### config.mk
export PLATFORM = ihp-sg13g2
export DESIGN_NAME = trans_feeder
export DESIGN_NICKNAME = d
export VERILOG_FILES = /design/src/rtl/trans_pkg.sv /design/src/rtl/sync_fifo.sv /design/src/rtl/trans_feeder.sv
export SDC_FILE = /design/constraint.sdc
export NUM_CORES = 1
export LEC_CHECK = 0
export ABC_CLOCK_PERIOD_IN_PS = 1500
export BUFFER_PORTS_ARGS = -buffer_cell sg13g2_buf_2
export CAP_MARGIN = 20
export CORE_ASPECT_RATIO = 1.1
export CORE_MARGIN = 22
export CORE_UTILIZATION = 25
export DETAILED_ROUTE_END_ITERATION = 12
export SLEW_MARGIN = 0
export SYNTH_ARGS = -nofsm -noshare
export SYNTH_HDL_FRONTEND = slang
export SYNTH_SLANG_ARGS = --single-unit
### constraint.sdc
create_clock -name clk -period 1.5 [get_ports clk]
set_clock_uncertainty 0.1 [all_clocks]
set_input_delay 0.15 -clock clk [delete_from_list [all_inputs] [get_ports clk]]
set_output_delay 0.15 -clock clk [all_outputs]
set_load 0.05 [all_outputs]
### src/rtl/trans_pkg.sv
// Shared definitions for the transaction feeder: transaction geometry, field
// offsets within a 128-bit transaction, and the output FSM state type.
package trans_pkg;
    localparam int TXN_W  = 128;
    localparam int BEAT_W = 32;
    localparam int BEATS  = 4;

    localparam int SENDER_MSB      = 127;
    localparam int SENDER_LSB      = 80;
    localparam int RECEIVER_MSB    = 79;
    localparam int RECEIVER_LSB    = 32;
    localparam int AMOUNT_MSB      = 31;
    localparam int AMOUNT_LSB      = 10;
    localparam int BLOCK_START_BIT = 9;

    typedef enum logic [1:0] {
        IDLE    = 2'd0,
        PRESENT = 2'd1,
        HOLDOFF = 2'd2
    } feed_state_t;
endpackage

### src/rtl/sync_fifo.sv
// Synchronous FIFO with show-ahead head output; simultaneous push and pop
// both take effect and leave the count unchanged.
module sync_fifo #(
    parameter int WIDTH = 128,
    parameter int DEPTH = 8
) (
    input  logic                         clk,
    input  logic                         rst_n,
    input  logic                         wr_en,
    input  logic [WIDTH-1:0]             wr_data,
    input  logic                         rd_en,
    output logic [WIDTH-1:0]             rd_data,
    output logic                         full,
    output logic                         empty,
    output logic [$clog2(DEPTH+1)-1:0]   count
);
    localparam int AW = $clog2(DEPTH);
    localparam int CW = $clog2(DEPTH+1);

    logic [WIDTH-1:0] mem_q [DEPTH];
    logic [AW-1:0]    wr_ptr_q;
    logic [AW-1:0]    rd_ptr_q;
    logic [CW-1:0]    count_q;

    // Storage carries no reset; only the pointers and count define validity.
    always_ff @(posedge clk) begin
        if (wr_en) mem_q[wr_ptr_q] <= wr_data;
    end

    always_ff @(posedge clk or negedge rst_n) begin
        if (!rst_n) begin
            wr_ptr_q <= '0;
            rd_ptr_q <= '0;
            count_q  <= '0;
        end else begin
            if (wr_en) wr_ptr_q <= wr_ptr_q + 1'b1;
            if (rd_en) rd_ptr_q <= rd_ptr_q + 1'b1;
            case ({wr_en, rd_en})
                2'b10:   count_q <= count_q + 1'b1;
                2'b01:   count_q <= count_q - 1'b1;
                default: count_q <= count_q;
            endcase
        end
    end

    assign rd_data = mem_q[rd_ptr_q];
    assign full    = (count_q == CW'(DEPTH));
    assign empty   = (count_q == '0);
    assign count   = count_q;
endmodule

### src/rtl/trans_feeder.sv
// Assembles four 32-bit beats into a 128-bit transaction, queues it, and
// presents queued transactions one at a time on a valid/ack interface.
module trans_feeder
    import trans_pkg::*;
#(
    parameter int DEPTH = 8,
    parameter int CNT_W = 16
) (
    input  logic                         clk,
    input  logic                         rst_n,
    input  logic [31:0]                  in_data,
    input  logic                         in_valid,
    input  logic                         in_last,
    output logic                         in_ready,
    output logic [127:0]                 data_o,
    output logic                         valid_o,
    input  logic                         ack_i,
    output logic [$clog2(DEPTH+1)-1:0]   fifo_count_o,
    output logic                         frame_err_o,
    output logic [CNT_W-1:0]             delivered_o
);
    localparam int          ASM_W     = TXN_W - BEAT_W;
    localparam logic [1:0]  LAST_BEAT = 2'(BEATS - 1);

    logic [1:0]        beat_cnt_q, beat_cnt_d;
    logic              frame_err_q, frame_err_d;
    logic [ASM_W-1:0]  asm_q;
    logic              beat_fire, at_last, push, pop;
    logic [TXN_W-1:0]  head;
    logic              fifo_full, fifo_empty;

    feed_state_t       state_q;
    logic              valid_q;
    logic [TXN_W-1:0]  data_q;
    logic [CNT_W-1:0]  delivered_q;

    // Only the final beat can stall: it needs a free slot, judged on registered occupancy.
    assign at_last   = (beat_cnt_q == LAST_BEAT);
    assign in_ready  = !(at_last && fifo_full);
    assign beat_fire = in_valid && in_ready;

    always_comb begin
        beat_cnt_d  = beat_cnt_q;
        frame_err_d = 1'b0;
        push        = 1'b0;
        if (beat_fire) begin
            if (in_last != at_last) begin
                beat_cnt_d  = '0;
                frame_err_d = 1'b1;
            end else if (at_last) begin
                beat_cnt_d = '0;
                push       = 1'b1;
            end else begin
                beat_cnt_d = beat_cnt_q + 1'b1;
            end
        end
    end

    always_ff @(posedge clk or negedge rst_n) begin
        if (!rst_n) begin
            beat_cnt_q  <= '0;
            frame_err_q <= 1'b0;
        end else begin
            beat_cnt_q  <= beat_cnt_d;
            frame_err_q <= frame_err_d;
        end
    end

    always_ff @(posedge clk) begin
        if (beat_fire && !at_last) asm_q <= {asm_q[ASM_W-BEAT_W-1:0], in_data};
    end

    sync_fifo #(
        .WIDTH (TXN_W),
        .DEPTH (DEPTH)
    ) u_fifo (
        .clk     (clk),
        .rst_n   (rst_n),
        .wr_en   (push),
        .wr_data ({asm_q, in_data}),
        .rd_en   (pop),
        .rd_data (head),
        .full    (fifo_full),
        .empty   (fifo_empty),
        .count   (fifo_count_o)
    );

    assign pop = (state_q == PRESENT) && ack_i;

    // HOLDOFF forces one low cycle of valid_o so an acked entry is never seen twice.
    always_ff @(posedge clk or negedge rst_n) begin
        if (!rst_n) begin
            state_q     <= IDLE;
            valid_q     <= 1'b0;
            data_q      <= '0;
            delivered_q <= '0;
        end else begin
            case (state_q)
                IDLE, HOLDOFF: begin
                    if (!fifo_empty) begin
                        state_q <= PRESENT;
                        valid_q <= 1'b1;
                        data_q  <= head;
                    end else begin
                        state_q <= IDLE;
                        valid_q <= 1'b0;
                    end
                end
                PRESENT: begin
                    if (ack_i) begin
                        state_q <= HOLDOFF;
                        valid_q <= 1'b0;
                        if (delivered_q != '1) delivered_q <= delivered_q + 1'b1;
                    end
                end
                default: begin
                    state_q <= IDLE;
                    valid_q <= 1'b0;
                end
            endcase
        end
    end

    assign data_o      = data_q;
    assign valid_o     = valid_q;
    assign frame_err_o = frame_err_q;
    assign delivered_o = delivered_q;
endmodule

* Word level (Yosys, flattened, before mapping)
Memory sizes are Yosys's and may differ from the RTL's. A register that Yosys moved wholly into a read port is not among the register bits.
Index checks and enable logic that the tools add are counted.
** Operators by class
- Add/subtract/negate cells :: 6
- Equal/unequal tests :: 9
- Multiplexer cells :: 16
- Bitwise operators :: 1
- Reduce and logical (&&, ||, !) cells :: 13
** Operators with widths (count)
- adder 16 x 1 -> 16 bit, second input constant :: 1
- != test 16 bit, second input constant :: 1
- 2-to-1 mux 1 bit :: 10
- one-hot mux 4 bit (2 select lines) :: 1
- adder 3 x 1 -> 3 bit, second input constant :: 2
- equality test 2 bit, second input constant :: 3
- 2-to-1 mux 2 bit :: 3
- adder 4 x 1 -> 4 bit, second input constant :: 1
- equality test 2 x 1 -> 1 bit, second input constant :: 2
- equality test 4 bit, second input constant :: 1
- logical AND 1 bit :: 4
- zero test 4 bit :: 1
- one-hot mux 2 bit (2 select lines) :: 1
- subtractor 4 x 1 -> 4 bit, second input constant :: 1
- zero test 1 bit :: 3
- AND reduction 3 bit :: 1
- adder 2 x 1 -> 2 bit, second input constant :: 1
- zero test 2 bit :: 1
- != test 2 bit, second input constant :: 1
- one-hot mux 1 bit (2 select lines) :: 1
- AND reduction 2 bit :: 1
- nonzero test 2 bit :: 1
- OR reduction 2 bit :: 1
- != test 1 bit :: 1
- inverter 1 bit :: 1
** Storage, ports and cells
- Bits in registers :: 128
- Memory bits (writable) :: 1024
- Input port bits :: 37
- Output and inout bits :: 151
- Memories :: 1
** Memories
- u_fifo.mem_q :: depth 8, width 128, rd ports 1, clocked after Yosys merged registers in 1, wr ports 1, RTL line sync_fifo.sv:20 : logic [WIDTH-1:0] mem_q [DEPTH];

* Logic depth before layout (Yosys ltp)
Gate-level depths: netlist (run 1).
- Word-level depth :: 7
- Mapped depth :: 9
- Mapped depth without buffers :: 5

* By module
From an unflattened synthesis (run 1), not the netlist that was laid out.
** Second synthesis, totals
- Cell total of the unflattened synthesis :: 3402
- Area total of the unflattened synthesis :: 103135.9 µm²
** By module, submodules not included
- sync_fifo :: times used 1, cells each 2820, area each 85968.0 µm², sequential area each 50654.4 µm²
- trans_feeder :: times used 1, cells each 582, area each 17167.8 µm², sequential area each 12002.3 µm²

* Worst setup path before layout (run 1)
OpenSTA, ideal clock, no wires.
- Kind :: reg2reg
- Start :: register u_fifo.count_q[0] (netlist: u_fifo.count[0])
- End :: memory u_fifo.mem_q[7][100]
- Library setup time :: 0.118 ns
- Arrival time :: 1.292 ns
- Data required time :: 1.282 ns
- Path slack :: -0.010 ns
- Stages on the path, launching flop included :: 10
- Path buffers :: 5
- Cell sequence :: dfrbpq_1 > buf_8 > nor2b_2 > and4_1 > buf_8 > or4_1 > buf_8 > buf_8 > buf_8 > mux2_1
** Between the ends
- Cells in the longest elaborated chain, start to end :: 7
** RTL lines
- start: declaration :: RTL line sync_fifo.sv:23 : logic [CW-1:0] count_q;
- start signal: assignment :: RTL line sync_fifo.sv:39 : 2'b10: count_q <= count_q + 1'b1;
- start signal: assignment :: RTL line sync_fifo.sv:40 : 2'b01: count_q <= count_q - 1'b1;
- start signal: assignment :: RTL line sync_fifo.sv:41 : default: count_q <= count_q;
- equality test 4 bit :: RTL line sync_fifo.sv:47 : assign full = (count_q == CW'(DEPTH));
- logical AND 1 bit :: RTL line trans_feeder.sv:39 : assign in_ready = !(at_last && fifo_full);
- zero test 1 bit :: RTL line trans_feeder.sv:39
- logical AND 1 bit :: RTL line trans_feeder.sv:40 : assign beat_fire = in_valid && in_ready;
- 2-to-1 mux 1 bit :: RTL line trans_feeder.sv:46 : if (beat_fire) begin
- 2-to-1 mux 1 bit :: RTL line sync_fifo.sv:27 : if (wr_en) mem_q[wr_ptr_q] <= wr_data;
- 2-to-1 mux 1 bit (not written as such) :: RTL line sync_fifo.sv:27
- end: declaration :: RTL line sync_fifo.sv:20
No other way between the ends.

* Final worst setup path (run 1)
- Start :: register u_fifo.count_q[3] (netlist: u_fifo.count[3])
- End :: memory u_fifo.mem_q[7][6]
The elaborated chain is that of the path after synthesis.

==> results.json, run 1 <==
{
  "status": "finished with violations",
  "violations": "fanout limit, setup timing",
  "cts_tree": "built",
  "grt_pass1_wl_mm": 303.1,
  "avgRoutedWirePerCell_um": 37.55,
  "antenna_left": 0,
  "num_rows": 178,
  "cts_max_level": 5,
  "rsz0062_at_grt": "true",
  "area_growth_pct": 24.61,
  "power.share.switching_pct": 22.45,
  "crit_fanout": 8,
  "core_area_um2": 412700,
  "final_cells": 5545,
  "internal-power_mw": 93.11,
  "p_sw_mw": 26.95,
  "p_total_mw": 120.1,
  "crit_arrival_ns": 1.90,
  "worst_slew_pin_slew_ns": 0.4070,
  "dp_hpwl_mm": 159.7,
  "min_to": "u_fifo.mem_q[2][22]$_DFFE_PP_",
  "setup_viol": 631,
  "fp.dieH_um": 719.4,
  "start_util_pct": 25.12,
  "min_from": "in_data[22]",
  "overflow": 0,
  "required_ns": 1.72,
  "fin_ws_ns": -0.1799,
  "ir_drop_mv": 14.50,
  "reg2regPathDepth": 10,
  "synth_area_per_cell_um2": 28.09,
  "finalHoldViolations": 0,
  "synth.top_cells.by_area": "dfrbpq_1, mux2_1, mux4_1",
  "hold_class": "primary input to register",
  "drive_above_1_share_pct": 14.45,
  "combPwrFrac_pct": 24.2,
  "worstSkewPairLatency_ns": 0.45,
  "yosysTopAreaCellShare_pct": 60.44,
  "drt-total-wl_mm": 208.2,
  "die_w_um": 658.0,
  "worst-setup-path-type": "register to register",
  "maxSlewViolCount": 0,
  "hold_depth": 3,
  "fin_nets": 5583,
  "ys.flop_type": "dfrbpq_1",
  "rr_startpoint": "u_fifo.count[3]$_DFFE_PN0P_",
  "io_pins": 188,
  "ctsLongestPathBuffers": 4,
  "fp.dieArea_um2": 473300,
  "synth_top_area_cell": "dfrbpq_1",
  "worstSetupEndpointType": "register",
  "grt_antenna_before_repair": 4,
  "antenna_cells": 0,
  "cts_buffers": 209,
  "grt_max_degree": 17,
  "regToRegEndpoint": "u_fifo.mem_q[7][6]$_DFFE_PP_",
  "p_seq_share_pct": 50.2,
  "clkPwrFrac_pct": 25.6,
  "netlist_area_um2": 103700,
  "cts-root-buf": "buf_16",
  "fmax_ghz": 0.5953,
  "p_per_area_nw_per_um2": 929.5,
  "vias": 32250,
  "fill_cells": 25640,
  "min_period_over_period_pct": 112.0,
  "grtUsageTotal_pct": 5.594,
  "drtIter0Drc": 1006,
  "placement.io_buffers": 187,
  "syn-instance-count": 3690,
  "crit_path_start_kind": "register",
  "clk_pin_slew_ns": 0.02,
  "ys_ff_latch": 1279,
  "drc_errors": 0,
  "drv_fanout": 1,
  "relSlewSlack_pct": 83.77,
  "routed_via_density": 5.817,
  "gp_congestion": 0.4930,
  "layout_min_cycle_time_ns": 1.680,
  "synth-seq-area-share_pct": 60.44,
  "n_tap_cell": 0,
  "clkSinkCount": 1279,
  "drtPass1Iterations": 4,
  "synth.distinct_cells": 32,
  "power.leakage_nw": 18730,
  "place_inst": 5272,
  "r2r_setup_slack_ns": -0.18,
  "yosysWarnings": 1,
  "grt_pass1_vias": 36580,
  "maxCapViolations": 0
}
-- through the flow --
stage                     cell area (um2)  util (%)  setup TNS (ns)  hold slack, ns  setup slack [ns]
after global routing               129200     31.30         -170.80        0.005567           -0.3637
after CTS                          128900     31.24          -16.30         0.06227           -0.1411
after detailed placement           117800     28.54          -30.60          0.1923           -0.1476
final                              129200     31.30          -30.72          0.1904           -0.1799
after floorplan                    111800         -               0          0.1470         0.0005397
after global placement             117800     28.53          -36.75          0.1924           -0.1313
-- how the worst max path moves through the flow --
stage,from,to,cells after the start
2_1_floorplan,u_fifo.count[3]$_DFFE_PN0P_,u_fifo.mem_q[7][37]$_DFFE_PP_,8
3_3_place_gp,u_fifo.count[3]$_DFFE_PN0P_,u_fifo.mem_q[5][9]$_DFFE_PP_,8
3_5_place_dp,in_last,u_fifo.mem_q[2][3]$_DFFE_PP_,7
4_1_cts,u_fifo.count[3]$_DFFE_PN0P_,in_ready,6
5_1_grt,u_fifo.count[3]$_DFFE_PN0P_,in_ready,6
6_report,u_fifo.count[3]$_DFFE_PN0P_,u_fifo.mem_q[7][6]$_DFFE_PP_,10
-- cell families after synthesis --
logic type             share of synthesized area [%]
AO/OA/AOI/OAI                                  2.357
flip-flops                                     60.44
XOR/XNOR                                      0.2520
buffers and inverters                          5.051
multiplexers                                   29.13
other                                       0.007001
AND/OR/NAND/NOR                                2.760
-- registers in the layout, indices dropped and copies added, names as in the netlist --
register,count
u_fifo.wr_ptr_q,3
u_fifo.count,4
asm_q,96
frame_err_o,1
data_o,128
u_fifo.rd_ptr_q,3
u_fifo.mem_q,1024
delivered_o,16
state_q,2
beat_cnt_q,2
-- area by class of cell --
type / instances / area (um2) / area share, %
clock buffer: 209 / 9480 / 7.339
clock inverter: 1 / 5.443 / 0.004214
inverter: 6 / 61.69 / 0.04775
multi-input combinational: 1998 / 35790 / 27.70
sequential: 1279 / 62660 / 48.51
tie: 1120 / 8129 / 6.292
timing repair buffer: 932 / 13050 / 10.11
-- layout by cell type, fill, tap and decap left out, types with 5 or more instances in the layout --
master | Yosys | layout
nand4_1 | 8 | 8
mux4_1 | 256 | 256
or4_1 | 5 | 5
nor2_1 | 139 | 139
a21oi_1 | 264 | 261
nor2b_1 | 129 | 129
nand3_1 | 10 | 10
nand2_1 | 12 | 12
tiehi | 1 | 1120
buf_8 | 101 | 183
dfrbpq_1 | 1279 | 1275
buf_16 | 3 | 262
mux2_1 | 1127 | 1127
buf_4 | 46 | 51
nor4_2 | 5 | 5
dlygate4sd3_1 | 0 | 43
inv_1 | 6 | 6
buf_1 | 168 | 314
xnor2_1 | 14 | 14
buf_2 | 88 | 288
-- worst max-delay path, cell delays in order (launching register included) --
cell and delay, ns:
dfrbpq_1 0.18, nor2b_2 0.17, and4_2 0.22, buf_2 0.11, buf_1 0.08, or4_1 0.12, buf_8 0.13, buf_1 0.10
buf_8 0.09, buf_8 0.09, mux2_1 0.16
-- per-layer routing --
layer   up-vias  track usage (%)  wire, um
Metal1    17260                -         -
Metal2    14840            12.99    109700
Metal4        8                0       865
Metal3      142            9.668     97640
Metal5        -                0        79
-- power by group through the flow --
stage	Combinational (mW)	Clock [mW]	Sequential [mW]
after detailed placement	29.3	0	60.8
after floorplan	17.9	0	62.1
after CTS	29.5	31.0	60.4
final	29.1	30.7	60.3
after global routing	31.3	32.3	61.0
after global placement	29.0	0	60.5
-- synthesized netlist by cell type, types with 2 or more instances --
master,n
nand4_1,8
mux4_1,256
buf_2,88
buf_1,168
xor2_1,4
nor2_1,139
mux2_1,1127
nor2b_1,129
a21oi_1,264
nand2_1,12
nand3b_1,2
and3_1,4
or2_1,2
buf_16,3
nor4_2,5
inv_1,6
buf_4,46
dfrbpq_1,1279
nand2b_1,2
and4_1,3
nand3_1,10
xnor2_1,14
o21ai_1,4
and2_1,3
or4_1,5
buf_8,101
-- repair_timing --
item | 4_1_cts | 5_1_grt
hold endpoints to repair | 252 | 8
setup buffers | 17 | 4
pin swaps | 9 | 0
cloned | 0 | 0
hold buffers | 35 | 8
resized for setup | 84 | 10
setup endpoints to repair | 680 | 1105
Power figures use the tool's default switching activity.
==> inputs of run 2 (changes only) <==
--- a/constraint.sdc
+++ b/constraint.sdc
@@ -4,2 +4,2 @@
 set_output_delay 0.15 -clock clk [all_outputs]
-set_load 0.05 [all_outputs]
+set_load 0.02 [all_outputs]
==> run 2 against run 1 <==
Net effect: the run still ends with fanout limit, setup timing unresolved; global-route usage about the same; critical path depth grew 1; critical endpoint is now u_fifo.mem_q[0][15]$_DFFE_PP_; critical path type is now primary input to register; first-iteration DRC count grew 4.3%; sequential power is essentially flat; power decreased by 1.1%; sequential cell count unchanged.
==> results.json, run 2 (same netlist as run 1, synthesis figures left out) <==
{
  "grt_max_degree": 17,
  "clkSinkCount": 1279,
  "drive_above_1_share_pct": 14.85,
  "antenna_left": 0,
  "maxCapViolations": 0,
  "fp.dieH_um": 719.4,
  "antenna_cells": 0,
  "violations": "fanout limit, setup timing",
  "worstSetupEndpointType": "register",
  "power.leakage_nw": 18660,
  "ctsLongestPathBuffers": 4,
  "final_cells": 5618,
  "layout_common_cells": "dfrbpq_1, mux2_1, tiehi",
  "vias": 32490,
  "p_per_area_nw_per_um2": 902.0,
  "grt_antenna_before_repair": 3,
  "cts_tree": "built",
  "place_inst": 5269,
  "dp_hpwl_mm": 159.9,
  "cts_buffers": 209,
  "crit_top_cell": "buf_8",
  "routed_via_density": 5.783,
  "slowest_delay_ns": 0.43,
  "route.metal3.wl_mm": 98.32,
  "layout_min_cycle_time_ns": 1.633,
  "utilization_pct": 31.91,
  "drc_errors": 0,
  "cp_cell_sequence": "dlygate4sd3_1 > buf_2 > nor2b_1 > nand2_1 > nor4_2 > buf_8 > buf_8 > buf_16 > buf_8 > buf_8 > mux2_1",
  "top_register": "u_fifo.mem_q",
  "path_delay_family": "buffers and inverters",
  "avgRoutedWirePerCell_um": 37.08,
  "relSlewSlack_pct": 88.01,
  "drv_fanout": 1,
  "grt_pass1_vias": 36310,
  "area_growth_pct": 27.06,
  "gp_congestion": 0.4927,
  "finalHoldViolations": 0,
  "grtUsageTotal_pct": 5.554,
  "layout_commonest_cell": "dfrbpq_1",
  "min_period_over_period_pct": 108.8,
  "hold_slack_ns": 0.1846,
  "grt_pass1_wl_mm": 300.8,
  "p_total_mw": 118.8,
  "cp_num_buf_inv": 7,
  "status": "finished with violations",
  "fmax_ghz": 0.6125,
  "n_tap_cell": 0,
  "ir_drop_mv": 23.62,
  "maxSlewViolCount": 0,
  "wl_metal4_mm": 1.192,
  "required_ns": 1.71,
  "cp_slowest_cell": "dlygate4sd3_1",
  "largest_reg_flops": 1024,
  "worst_slew_pin_slew_ns": 0.3008,
  "io_pins": 188,
  "drtIter0Drc": 1049,
  "crit_path_start_kind": "primary input",
  "num_rows": 178,
  "cts_max_level": 5,
  "setup_viol": 237,
  "rsz0062_at_grt": "true",
  "clk_pin_slew_ns": 0.02,
  "fp.dieArea_um2": 473300,
  "die_w_um": 658.0,
  "dpl_worst_slack_ns": -0.08657,
  "routed.top_layer": "Metal5",
  "fin_nets": 5656,
  "worstSkewPairLatency_ns": 0.44,
  "crit_fanout": 7,
  "cts-root-buf": "buf_16",
  "hold_class": "primary input to register",
  "drtPass1Iterations": 4,
  "core_area_um2": 412700,
  "worst-setup-path-type": "primary input to register",
  "fin_ws_ns": -0.1327,
  "crit_arrival_ns": 1.85,
  "drt-metal2-wl_mm": 108.8,
  "start_util_pct": 25.12,
  "placement.io_buffers": 187,
  "drt-total-wl_mm": 208.3,
  "overflow": 0
}
[run 2: cell types whose count changed in the layout (fill, tap and decap cells not counted), moves of 3 or more]
cell / change
buf_8: -18
a21oi_1: -5
buf_1: +49
buf_4: -11
dlygate4sd3_1: -6
buf_2: -5
dfrbpq_1: +3
buf_16: +64
a21oi_2: +5
dfrbpq_2: -3
[run 2: final timing paths]
check / from / endpoint / slack (ns) / depth (start not counted)
min reg2reg: data_o[26]$_DFFE_PN0P_ / data_o[26]$_DFFE_PN0P_ / 0.20 / 2
min: in_data[22] / u_fifo.mem_q[6][22]$_DFFE_PP_ / 0.18 / 3
max reg2reg: u_fifo.count[3]$_DFFE_PN0P_ / u_fifo.mem_q[0][15]$_DFFE_PP_ / -0.04 / 10
min in group asynchronous: rst_n / state_q[1]$_DFFE_PN0P_ / 0.30 / 3
max in group asynchronous: rst_n / data_o[106]$_DFFE_PN0P_ / 0.55 / 5
max: in_valid / u_fifo.mem_q[0][15]$_DFFE_PP_ / -0.13 / 11
[run 2: worst min-delay path, cell delays in order]
cell and delay [ns]:
dlygate4sd3_1 0.35, buf_2 0.08, mux2_1 0.08
[run 2: area by class of cell]
type	instances	area [um2]
Timing Repair Buffer	1005	15590
Tie cell	1120	8129
Sequential cell	1279	62660
Multi-Input combinational cell	1998	35820
Inverter	6	45.36
Clock buffer	209	9480
Clock inverter	1	5.443
Fill cell	25360	281000
[run 2: power by group]
part | total [mW] | internal [mW] | switching [mW]
registers | 60.3 | 57.2 | 3.05
clock network | 30.8 | 20.3 | 10.5
logic | 27.7 | 16.0 | 11.7
total | 119 | 93.5 | 25.3
[run 2: stage by stage]
step / cell area, um2 / setup TNS (ns)
after detailed placement: 118400 / -7.808
after CTS: 128700 / -0.05387
after floorplan: 111800 / 0
after global placement: 118400 / -10.88
final: 131700 / -6.599
after global routing: 131700 / -12.62
[run 2: timing repair]
item,4_1_cts,5_1_grt
resized for setup,23,158
setup buffers,3,99
hold buffers,37,0
hold endpoints to repair,284,0
gates cloned,0,0
endpoints found under the setup margin,218,490
pin swaps,6,10
[run 2: metal layers]
layer | vias up | global-route usage [%]
Metal5 | - | 0
Metal4 | 4 | 0
Metal3 | 164 | 9.703
Metal2 | 14930 | 12.77
Metal1 | 17390 | -
==> inputs of run 3 (changes only) <==
SYNTH_HIERARCHICAL = 1   (was not set)
==> run 3 against run 2 <==
Net effect: core utilization is 0.42 points higher; register-to-register slack worse by 0.08 ns; non-clock buffer count is 21 lower; cell area is 1.1% higher; clock power is 1% higher; sequential power is 9.1% lower; the run still ends with fanout limit, setup timing unresolved; wire length is 2.8% lower; first-iteration DRC count is 0.67% lower; fmax is 0.63% higher.
==> results.json, run 3 <==
{
  "setup_viol": 303,
  "drive_above_1_share_pct": 16.04,
  "reg2regPathDepth": 11,
  "largest_reg_flops": 1024,
  "synthXorXnorAreaFrac_pct": 0.2111,
  "vias": 30610,
  "num_rows": 178,
  "io_pins": 188,
  "fp.dieH_um": 717.6,
  "route.metal3.wl_mm": 93.68,
  "routed_via_density": 5.715,
  "cts_max_level": 5,
  "gp_congestion": 0.4887,
  "antenna_left": 0,
  "multi_input_area_um2": 35960,
  "placement.io_buffers": 187,
  "layout_commonest_cell": "mux2_1",
  "worstSkewPairLatency_ns": 0.44,
  "maxSlewViolCount": 0,
  "r2r_setup_slack_ns": -0.12,
  "crit_fanout": 7,
  "slowest_delay_ns": 0.18,
  "synth_top_area_cell": "dfrbpq_1",
  "drtIter0Drc": 1042,
  "top_register": "u_fifo/mem_q",
  "synth_area_per_cell_um2": 30.32,
  "yosysMostFrequentCell": "mux2_1",
  "violations": "fanout limit, setup timing",
  "synth_mux_area_share_pct": 33.70,
  "p_per_area_nw_per_um2": 823.2,
  "area_growth_pct": 29.09,
  "ys.flop_type": "dfrbpq_1",
  "drt-metal2-wl_mm": 107.5,
  "wl_metal4_mm": 1.154,
  "yosysWarnings": 4,
  "yosysTopAreaCellShare_pct": 60.75,
  "overflow": 0,
  "dp_hpwl_mm": 153.6,
  "antenna_cells": 0,
  "worst_slew_pin_slew_ns": 0.3373,
  "min_to": "u_fifo/mem_q[0][30]$_DFFE_PP_",
  "stdcell_area_um2": 133100,
  "required_ns": 1.72,
  "grt_max_degree": 17,
  "hold_class": "primary input to register",
  "min_from": "in_data[30]",
  "fmax_ghz": 0.6163,
  "crit_top_cell": "buf_8",
  "fill_cells": 25060,
  "rr_startpoint": "beat_cnt_q[1]$_DFFE_PN0P_",
  "cp_slowest_cell": "dfrbpq_2",
  "drt-total-wl_mm": 202.4,
  "clk_pin_slew_ns": 0.02,
  "fp.dieArea_um2": 471100,
  "drc_errors": 0,
  "ctsLongestPathBuffers": 4,
  "crit_path_start_kind": "register",
  "worst-setup-path-type": "register to register",
  "synth_comb_area_leader": "multiplexers",
  "n_tap_cell": 0,
  "synth-compound-area-share_pct": 0.1899,
  "ys_ff_latch": 1279,
  "ir_drop_mv": 10.11,
  "fin_nets": 5392,
  "fin_ws_ns": -0.1225,
  "syn-instance-count": 3402,
  "rsz0062_at_grt": "true",
  "cp_cell_sequence": "nand2_2 > nor3_2 > buf_8 > nand3b_1 > nor2_2 > buf_2 > buf_8 > buf_16 > buf_8 > buf_16 > mux2_1",
  "clkSinkCount": 1279,
  "regArea_um2": 62660,
  "avgRoutedWirePerCell_um": 37.79,
  "place_area_um2": 117600,
  "cts_buffers": 210,
  "power.leakage_nw": 18590,
  "core_area_um2": 411800,
  "grt_pass1_wl_mm": 291.1,
  "drv_fanout": 1,
  "relSlewSlack_pct": 86.55,
  "maxCapViolations": 0,
  "drtPass1Iterations": 4,
  "synth-simple-area-share_pct": 0.7019,
  "worstSetupEndpointType": "register",
  "grtUsageTotal_pct": 5.405,
  "crit_arrival_ns": 1.84,
  "layout_min_cycle_time_ns": 1.623,
  "cts-root-buf": "buf_16",
  "min_period_over_period_pct": 108.2,
  "die_w_um": 656.4,
  "start_util_pct": 25.05,
  "grt_pass1_vias": 34600,
  "grt_antenna_before_repair": 0,
  "synth-seq-area-share_pct": 60.75,
  "status": "finished with violations",
  "regToRegEndpoint": "u_fifo/mem_q[6][92]$_DFFE_PP_",
  "cts_tree": "built",
  "netlist_area_um2": 103100,
  "layout_common_cells": "mux2_1, dfrbpq_1, tiehi",
  "finalHoldViolations": 0,
  "yosys-top-cells-count": "mux2_1, dfrbpq_1, mux4_1",
  "synth.distinct_cells": 32,
  "hold_depth": 3,
  "utilization_pct": 32.33,
  "fin_tns_setup_ns": -14.72,
  "synth.top_cells.by_area": "dfrbpq_1, mux2_1, mux4_1"
}
run 3: cell types whose count changed after synthesis, moves of 7 or more:
cell     previous run  this run
mux2_1           1127      1378
nor3_1              0         7
buf_8             101        71
nor2_1            139        16
nor2b_1           129         5
a21oi_1           264        11
inv_1               6        13
buf_2              88        61
buf_4              46        63
run 3: what timing repair did:
action	in CTS	in global routing
pin swaps	5	5
gates resized for setup	55	259
setup buffers	18	137
hold buffers	37	0
endpoints found under the hold margin	196	0
setup endpoints to repair	632	1003
run 3: layer usage:
layer,global-route usage [%],up-vias,part of all wire (%)
Metal4,0.04173,4,0.57
Metal2,12.56,13880,53
Metal5,0,-,0.0044
Metal1,-,16600,-
Metal3,9.298,127,46
run 3: area by class of cell:
type,instances,share of cell area (%)
clock buffers,213,7.240
inverters,13,0.05451
multi-input cells,1747,27.01
flip-flops and latches,1279,47.07
tie cells,1120,6.105
repair buffers,984,12.52
run 3: how the worst max path moves through the flow:
stage / start / endpoint / slack [ns] / cells after the start
2_1_floorplan: u_fifo/count[2]$_DFFE_PN0P_ / u_fifo/mem_q[3][32]$_DFFE_PP_ / 0.001 / 10
3_3_place_gp: u_fifo/count[3]$_DFFE_PN0P_ / u_fifo/mem_q[4][63]$_DFFE_PP_ / -0.12 / 10
3_5_place_dp: u_fifo/count[3]$_DFFE_PN0P_ / u_fifo/mem_q[3][55]$_DFFE_PP_ / -0.08 / 10
4_1_cts: beat_cnt_q[1]$_DFFE_PN0P_ / u_fifo/mem_q[6][30]$_DFFE_PP_ / -0.06 / 10
5_1_grt: beat_cnt_q[1]$_DFFE_PN0P_ / u_fifo/mem_q[2][19]$_DFFE_PP_ / -0.28 / 9
6_report: beat_cnt_q[1]$_DFFE_PN0P_ / u_fifo/mem_q[6][92]$_DFFE_PP_ / -0.12 / 11
run 3: through the flow:
stage / hold slack (ns) / worst slack (ns) / total power, mW / std cells
floorplan: 0.1391 / 0.001135 / 71.10 / 4520
global placement: 0.1788 / -0.1226 / 78.73 / 4962
detailed placement: 0.1980 / -0.08104 / 78.98 / 4962
CTS: 0.05126 / -0.06441 / 110.3 / 5230
global route: 0.01511 / -0.2826 / 113.2 / 5356
finish: 0.1977 / -0.1225 / 109.6 / 5356
run 3: worst max-delay path, delay by kind of cell (launching register included):
kind / cells / cell delay (ns)
AND/OR/NAND/NOR: 4 / 0.50
multiplexers: 1 / 0.16
flip-flops: 1 / 0.18
buffers and inverters: 6 / 0.56
run 3: where the power goes:
group          switching [mW]  internal (mW)
combinational            8.92           14.7
clock                    10.5           20.6
sequential               1.97           52.9
run 3: cells by family after synthesis:
kind of cell	Yosys count
multiplexers	1634
flip-flops	1279
buffers and inverters	374
AND/OR/NAND/NOR	78
AO/OA/AOI/OAI	20
XOR/XNOR	15
other	2
